**src/rtl/expr_alu_seq.sv**
```systemverilog
`default_nettype none
// ---------------------------------------------------------------------------
// expr_alu_seq : sequenced integer operator unit, iterated DIV/MOD/POW
// Rev 1.0
// ---------------------------------------------------------------------------
module expr_alu_seq #(
  parameter int W = 32
) (
  input  logic         clk,
  input  logic         rst_n,
  input  logic         op_valid,
  output logic         op_ready,
  input  logic [3:0]   op_code,
  input  logic [W-1:0] op_a,
  input  logic [W-1:0] op_b,
  output logic         res_valid,
  input  logic         res_ready,
  output logic [W-1:0] res_data,
  output logic         res_err,
  output logic         busy
);

  localparam int SHW = $clog2(W);
  localparam logic [W-1:0] C_WIDTH = W'(W);

  localparam logic [3:0] OP_ADD = 4'd0;
  localparam logic [3:0] OP_SUB = 4'd1;
  localparam logic [3:0] OP_AND = 4'd2;
  localparam logic [3:0] OP_OR  = 4'd3;
  localparam logic [3:0] OP_XOR = 4'd4;
  localparam logic [3:0] OP_SHL = 4'd5;
  localparam logic [3:0] OP_SHR = 4'd6;
  localparam logic [3:0] OP_SAR = 4'd7;
  localparam logic [3:0] OP_EQ  = 4'd8;
  localparam logic [3:0] OP_LTU = 4'd9;
  localparam logic [3:0] OP_LTS = 4'd10;
  localparam logic [3:0] OP_DIV = 4'd11;
  localparam logic [3:0] OP_MOD = 4'd12;
  localparam logic [3:0] OP_POW = 4'd13;

  typedef enum logic [1:0] {
    S_IDLE = 2'd0,
    S_DIV  = 2'd1,
    S_POW  = 2'd2,
    S_DONE = 2'd3
  } state_t;

  state_t         state_q, state_d;
  logic [3:0]     code_q, code_d;
  logic [W-1:0]   res_q, res_d;
  logic           err_q, err_d;
  logic [W-1:0]   acc_q, acc_d;
  logic [W-1:0]   base_q, base_d;
  logic [W-1:0]   exp_q, exp_d;
  logic [W-1:0]   quo_q, quo_d;
  logic [W-1:0]   rem_q, rem_d;
  logic [W-1:0]   dvs_q, dvs_d;
  logic [SHW-1:0] cnt_q, cnt_d;

  // Single-cycle operators, evaluated straight from the offered operands
  logic [W-1:0]   w_alu_res;
  logic           w_alu_err;
  logic           w_big_sh;
  logic [SHW-1:0] w_shamt;

  assign w_big_sh = (op_b >= C_WIDTH);
  assign w_shamt  = op_b[SHW-1:0];

  always_comb begin
    w_alu_res = '0;
    w_alu_err = 1'b0;
    case (op_code)
      OP_ADD: w_alu_res = op_a + op_b;
      OP_SUB: w_alu_res = op_a - op_b;
      OP_AND: w_alu_res = op_a & op_b;
      OP_OR:  w_alu_res = op_a | op_b;
      OP_XOR: w_alu_res = op_a ^ op_b;
      OP_SHL: w_alu_res = w_big_sh ? '0 : (op_a << w_shamt);
      OP_SHR: w_alu_res = w_big_sh ? '0 : (op_a >> w_shamt);
      OP_SAR: w_alu_res = w_big_sh ? {W{op_a[W-1]}} : W'($signed(op_a) >>> w_shamt);
      OP_EQ:  w_alu_res = {{(W-1){1'b0}}, (op_a == op_b)};
      OP_LTU: w_alu_res = {{(W-1){1'b0}}, (op_a < op_b)};
      OP_LTS: w_alu_res = {{(W-1){1'b0}}, ($signed(op_a) < $signed(op_b))};
      OP_DIV, OP_MOD, OP_POW: w_alu_res = '0;
      default: begin
        w_alu_res = '0;
        w_alu_err = 1'b1;
      end
    endcase
  end

  // Restoring division step: shift the next dividend bit into the remainder
  logic [W:0]   w_rem_sh;
  logic         w_ge;
  logic [W-1:0] w_rem_nx;
  logic [W-1:0] w_quo_nx;

  assign w_rem_sh = {rem_q, quo_q[W-1]};
  assign w_ge     = (w_rem_sh >= {1'b0, dvs_q});
  assign w_rem_nx = w_ge ? W'(w_rem_sh - {1'b0, dvs_q}) : w_rem_sh[W-1:0];
  assign w_quo_nx = {quo_q[W-2:0], w_ge};

  // Square-and-multiply step, products truncated to W bits
  logic [W-1:0] w_acc_mul;
  logic [W-1:0] w_base_sq;
  logic [W-1:0] w_exp_sh;

  assign w_acc_mul = acc_q * base_q;
  assign w_base_sq = base_q * base_q;
  assign w_exp_sh  = exp_q >> 1;

  always_comb begin
    state_d = state_q;
    code_d  = code_q;
    res_d   = res_q;
    err_d   = err_q;
    acc_d   = acc_q;
    base_d  = base_q;
    exp_d   = exp_q;
    quo_d   = quo_q;
    rem_d   = rem_q;
    dvs_d   = dvs_q;
    cnt_d   = cnt_q;
    case (state_q)
      S_IDLE: begin
        if (op_valid) begin
          code_d = op_code;
          case (op_code)
            OP_DIV, OP_MOD: begin
              if (op_b == '0) begin
                res_d   = (op_code == OP_DIV) ? '1 : op_a;
                err_d   = 1'b1;
                state_d = S_DONE;
              end else begin
                quo_d   = op_a;
                rem_d   = '0;
                dvs_d   = op_b;
                cnt_d   = '0;
                err_d   = 1'b0;
                state_d = S_DIV;
              end
            end
            OP_POW: begin
              err_d = 1'b0;
              if (op_b == '0) begin
                res_d   = W'(1);
                state_d = S_DONE;
              end else begin
                acc_d   = W'(1);
                base_d  = op_a;
                exp_d   = op_b;
                state_d = S_POW;
              end
            end
            default: begin
              res_d   = w_alu_res;
              err_d   = w_alu_err;
              state_d = S_DONE;
            end
          endcase
        end
      end
      S_DIV: begin
        quo_d = w_quo_nx;
        rem_d = w_rem_nx;
        cnt_d = cnt_q + SHW'(1);
        if (cnt_q == SHW'(W - 1)) begin
          res_d   = (code_q == OP_DIV) ? w_quo_nx : w_rem_nx;
          state_d = S_DONE;
        end
      end
      S_POW: begin
        acc_d  = exp_q[0] ? w_acc_mul : acc_q;
        base_d = w_base_sq;
        exp_d  = w_exp_sh;
        if (w_exp_sh == '0) begin
          res_d   = acc_d;
          state_d = S_DONE;
        end
      end
      S_DONE: begin
        if (res_ready) begin
          state_d = S_IDLE;
        end
      end
      default: state_d = S_IDLE;
    endcase
  end

  always_ff @(posedge clk) begin
    if (!rst_n) begin
      state_q <= S_IDLE;
      code_q  <= '0;
      res_q   <= '0;
      err_q   <= 1'b0;
      acc_q   <= '0;
      base_q  <= '0;
      exp_q   <= '0;
      quo_q   <= '0;
      rem_q   <= '0;
      dvs_q   <= '0;
      cnt_q   <= '0;
    end else begin
      state_q <= state_d;
      code_q  <= code_d;
      res_q   <= res_d;
      err_q   <= err_d;
      acc_q   <= acc_d;
      base_q  <= base_d;
      exp_q   <= exp_d;
      quo_q   <= quo_d;
      rem_q   <= rem_d;
      dvs_q   <= dvs_d;
      cnt_q   <= cnt_d;
    end
  end

  assign op_ready  = (state_q == S_IDLE);
  assign busy      = (state_q != S_IDLE);
  assign res_valid = (state_q == S_DONE);
  assign res_data  = res_q;
  assign res_err   = err_q;

endmodule
`default_nettype wire

```
**config.mk**
```make
export PLATFORM = ihp-sg13g2
export DESIGN_NAME = expr_alu_seq
export DESIGN_NICKNAME = d
export VERILOG_FILES = /design/src/rtl/expr_alu_seq.sv
export SDC_FILE = /design/constraint.sdc
export NUM_CORES = 2
export LEC_CHECK = 0
export BUFFER_PORTS_ARGS = -buffer_cell sg13g2_buf_2
export CORE_ASPECT_RATIO = 2
export CORE_MARGIN = 22
export CORE_UTILIZATION = 35
export DETAILED_ROUTE_END_ITERATION = 7
export HOLD_SLACK_MARGIN = 0.06
export PLACE_DENSITY_LB_ADDON = 0.25
export RECOVER_POWER = 25
export SLEW_MARGIN = 20
export SYNTH_ARGS = -nofsm -noshare
export SYNTH_HDL_FRONTEND = slang
export SYNTH_SLANG_ARGS = --single-unit
export TNS_END_PERCENT = 10
```
**constraint.sdc**
```tcl
create_clock -name clk -period 5.8 [get_ports clk]
set_input_delay 1.16 -clock clk [delete_from_list [all_inputs] [get_ports clk]]
set_output_delay 1.16 -clock clk [all_outputs]
set_load 0.01 [all_outputs]
```
[After elaboration in Yosys (flattened, before gate mapping)]
Index checks and enable logic that the tools add are counted.
Storage, ports and cells
  bits of input ports: 72
  flip-flop bits (word level): 236
  logic and storage cells: 121
Operators by class
  mux-type cells: 49
  bitwise operators: 4
  equality and inequality tests: 28
  reduce and logical (&&, ||, !) cells: 16
  multiply operators: 2
  magnitude comparators: 4
  shift operators: 3
  add/sub/neg operators: 4
Operators with widths (count)
  2-to-1 mux 32 bit: 26
  case mux 32 bit (2 select lines): 6
  case mux 32 bit (11 select lines): 1
  case mux 32 bit (3 select lines): 1
  zero test 32 bit: 2
  less-than comparator 32 bit: 2
  multiplier 32 x 32 -> 32 bit: 2
  subtractor 32 bit: 2
  >= comparator 33 x 32 -> 1 bit: 1
  adder 32 bit: 1
  bitwise AND 32 bit: 1
  equality test 32 bit: 1
  >= comparator 32 x 6 -> 1 bit (second input constant): 1
  OR 32 bit: 1
  left shift 32 x 5 -> 32 bit: 1
  >> shifter 32 x 5 -> 32 bit: 1
  >>> shifter 32 x 5 -> 32 bit: 1
  bitwise XOR 32 bit: 1
  equality test 4 bit (second input constant): 7
  equality test 4 x 3 -> 1 bit (second input constant): 4
  AND reduction 4 bit: 4
  2-to-1 mux 5 bit: 3
  OR reduction 14 bit: 1
  2-to-1 mux 2 bit: 5
  other kinds (22): 34

[Logic depth before layout (Yosys ltp)]
  word-level depth: 6
  gate-level depth with buffers: 43
  gate-level depth less buffers: 30

[Worst setup path before layout]
Ideal clock, no wire load.
  kind: input-to-reg
  start: in op_b[1]
  end: reg res_q[30], in the netlist res_data[30]
  slack: 0.908 ns
  arrival: 4.769 ns
  stages on the path: 38
  data required time: 5.676 ns
  setup time: 0.124 ns
  cell sequence: buf_1 > or2_1 > buf_1 > a221oi_1 > buf_1 > o21ai_1 > a221oi_1 > buf_1 > o21ai_1 > nand3_1 > nand2_1 > a221oi_1 > nand2b_1 > a21oi_1 > nor2_1 > a21oi_1 > nor2_1 > o21ai_1 > [2 not listed] > o21ai_1 > and2_1 > buf_1 > a21oi_1 > a221oi_1 > buf_1 > a221oi_1 > nand3b_1 > buf_1 > o21ai_1 > a21o_1 > o21ai_1 > o21ai_1 > xor2_1 > a22oi_1 > a21oi_1 > nor2_1 > a21oi_1
On the way
  cells in the longest elaborated chain, start to end: 6
  elaborated cells on any way between the ends: 17
RTL lines
  start, declared: RTL line 15  | input logic [W-1:0] op_b,
  >= comparator 32 x 6 -> 1 bit, or another cell as far along: RTL line 66  | assign w_big_sh = (op_b >= C_WIDTH);
  2-to-1 mux 32 bit, on equally long branches: RTL line 80, 78, 79
  case mux 32 bit (11 select lines): RTL line 72  | case (op_code)
  case mux 32 bit (2 select lines): RTL line 128  | case (op_code)
  2-to-1 mux 32 bit: RTL line 126  | if (op_valid) begin
  case mux 32 bit (3 select lines): RTL line 124  | case (state_q)
  end signal, assigned: RTL line 206  | res_q <= res_d;
  end, declared: RTL line 50  | logic [W-1:0] res_q, res_d;
Parallel ways exist; a longest one is shown, timed or not. The select of a mux whose other input is x is not followed.
A chain may end at the register's enable or synchronous reset.

[Worst setup path after layout]
  start: in op_a[1]
  end: reg res_q[30], in the netlist res_data[30]
On the way
  cells in the longest elaborated chain, start to end: 6
  elaborated cells on any way between the ends: 12
RTL lines
  start, declared: RTL line 14  | input logic [W-1:0] op_a,
  parallel branches: the longest is 2 deep, another holds subtractor 32 bit
  case mux 32 bit (11 select lines) *: RTL line 72
  case mux 32 bit (2 select lines) *: RTL line 128
  2-to-1 mux 32 bit *: RTL line 126
  case mux 32 bit (3 select lines) *: RTL line 124
Every way passes the cells marked *. The select of a mux whose other input is x is not followed.

==> flow_summary.yaml <==
die:
  tap_cells: 0
  io_pins: 108
  die_h_um: 845
  die_w_um: 445
  row_count: 211
  die-area_um2: 376000
  start_util: 0.352
  core-area_um2: 319000
final_layout:
  area_growth_pct: 0.898
  final_area_um2: 113000
  final_core_util: 0.355
  layout_commonest_cell: "nand2_1"
  mostFrequentLayoutCells: "1668 x nand2_1, 1407 x xnor2_1, 982 x o21ai_1"
  fillers: 22100
  drive_above_1_share: 0.0306
  finalNonFillerCells: 10400
  finalNetCount: 10500
  antennaDiodeCount: 0
grt:
  grt_pass1_vias: 62200
  grt_pass1_wl_um: 504000
  grt_max_degree: 9
  grtUsageTotal: 0.120
  antenna_found_initial: 2
  grt.overflow.total: 0
power:
  peakVddDrop_mv: 3.21
  p_leak_nw: 13100
  p_per_area_nw_per_um2: 72.0
drt:
  ant_nets: 0
  first_pass_iters: 6
  drt_wl_total_um: 362000
  wl_per_cell_um: 34.7
  drt_iter0_drc: 6738
  viasPerCell: 6.89
  vias: 71800
  drc: 0
timing:
  fin_worst_skew_ns: 0.0162
  fin_crit_ns: 5.57
  worst_hold_slack_ns: 0.302
  layout_setup_ws_ns: 0.235
  drv_fanout: 0
  rsz0062_at_grt: "yes"
  period_share: 0.960
  hold_viol_final: 0
  fmax_mhz: 180
  worstMarginPinSlew_ns: 0.954
  maxSlewHeadroom: 0.619
  final-max-slew-violation-count: 0
  setup_viol: 0
logic_synthesis:
  netlist_area_um2: 112000
  ys_seq_area_frac: 0.103
  synth.distinct_cells: 40
  postSynthCellCount: 10300
  ys_ff_latch: 236
  synth_warnings: 1
  syn_avg_cell_area_um2: 11.0
place:
  place_congestion: 0.645
  dpl-instance-area_um2: 110000
  dp_slack_ns: -0.0556
  place_inst: 10200
  io_buffer_count: 107
  dpl.hpwl_um: 314000
flow_run:
  cap_violations: 0
setup_path:
  cp.required_ns: 5.97
  cp_slowest_cell: "o21ai_1"
  crit_top_cell: "o21ai_1"
  crit_path_max_fanout: 7
  path_class: "in -> reg"
  reg2reg_slack_ns: 0.37
  cp-start-kind: "input pin"
  max_stage_delay_ns: 0.31
  end_kind: "flop"
  crit_buf_inv: 2
  crit_arrival_ns: 5.73
  critical-path-top-delay-family: "compound AO/OA/AOI/OAI gates"
clock_tree:
  clock-sinks: 236
  root_buffer: "buf_16"
  numCtsBuffers: 39
  clk_latency_ns: 0.30
  htreeDepth: 3
  clk_pin_slew_ns: 0.03
  clockBufferDepth: 3
  cts_tree: "built"
outcome:
  status: "completed"
hold_path:
  min_path_type: "reg -> reg"
area by class of cell:
cell class	count	area (µm²)	area share
Timing Repair Buffer	1129	8930	0.0787
Sequential cell	236	11600	0.102
Multi-Input combinational cell	8560	88100	0.777
Tie cell	236	1710	0.0151
Inverter	214	1170	0.0103
Clock inverter	1	10.9	0.0000960
Clock buffer	41	1860	0.0164
through the flow:
step	power [mW]	TNS (ns)
after floorplan	5.10	0
after global placement	6.40	-0.215
after detailed placement	6.44	-0.0792
after CTS	8.07	0
after global routing	8.56	-0.138
final	8.16	0
state kept, by name, summed over array words and instances (netlist names):
register / count
quo_q: 32
cnt_q: 5
acc_q: 32
rem_q: 32
dvs_q: 32
base_q: 32
res_data: 32
res_err: 1
code_q: 4
state_q: 2
exp_q: 32
per-layer routing:
metal | GRT usage | vias to the layer above | part of all wire | wire (µm)
Metal1 | - | 33700 | - | -
Metal2 | 0.332 | 33300 | 0.52 | 189000
Metal3 | 0.120 | 4608 | 0.29 | 104000
Metal4 | 0.0525 | 140 | 0.19 | 67400
Metal5 | 0 | - | 0.0014 | 492
what timing repair did:
item,CTS,global route
hold buffers,0,0
endpoints found under the setup margin,3,16
endpoints found under the hold margin,0,0
pin swaps,1,104
setup buffers,1,165
resized for setup,0,50
power by group:
group	internal (mW)	switching, mW
Clock	1.03	0.606
Combinational	1.33	2.55
Sequential	2.47	0.158
final timing paths:
check	depth (start not counted)	to	startpoint
setup / recovery	32	res_data[30]	op_a[1]
hold / removal	2	code_q[2]	code_q[2]
setup reg to reg	33	res_data[5]	dvs_q[0]
hold reg to reg	2	code_q[2]	code_q[2]
cells by family after synthesis:
logic type	Yosys count	synth area share
AND/OR/NAND/NOR	4095	0.296
AO/OA/AOI/OAI	2316	0.202
other	1	0.0000646
flip-flops	236	0.103
buffers and inverters	1456	0.114
multiplexers	218	0.0363
XOR/XNOR	1931	0.249
worst register-to-register path, delay by kind of cell, from the launching register on:
| family | cells | stage delay [ns] |
|---|---|---|
| XOR/XNOR | 1 | 0.15 |
| AO/OA/AOI/OAI | 17 | 2.80 |
| buffers and inverters | 4 | 0.53 |
| AND/OR/NAND/NOR | 10 | 1.38 |
| multiplexers | 1 | 0.25 |
| flip-flops | 1 | 0.20 |
Yosys cell counts, drive strengths merged:
cell type  count  area share
nand2       1676        0.11
xnor2       1407        0.18
buf         1242        0.10
o21ai        982       0.079
nor2         979       0.063
a21oi        853       0.069
xor2         524       0.068
and2         255       0.021
dfrbpq       236        0.10
inv          214       0.010
mux2         212       0.034
or2          212       0.017
a22oi        195       0.019
nand3        189       0.015
nand2b       183       0.015
a21o         168       0.019
nor2b        153       0.012
nor3         148       0.012
a221oi       118       0.015
nand4        104       0.010
nor4          64      0.0065
nand3b        45      0.0051
and3          38      0.0043
or3           25      0.0028
and4          16      0.0021
or4            8      0.0010
mux4           6      0.0020
tiehi          1    0.000065
Power figures use the tool's default switching activity.
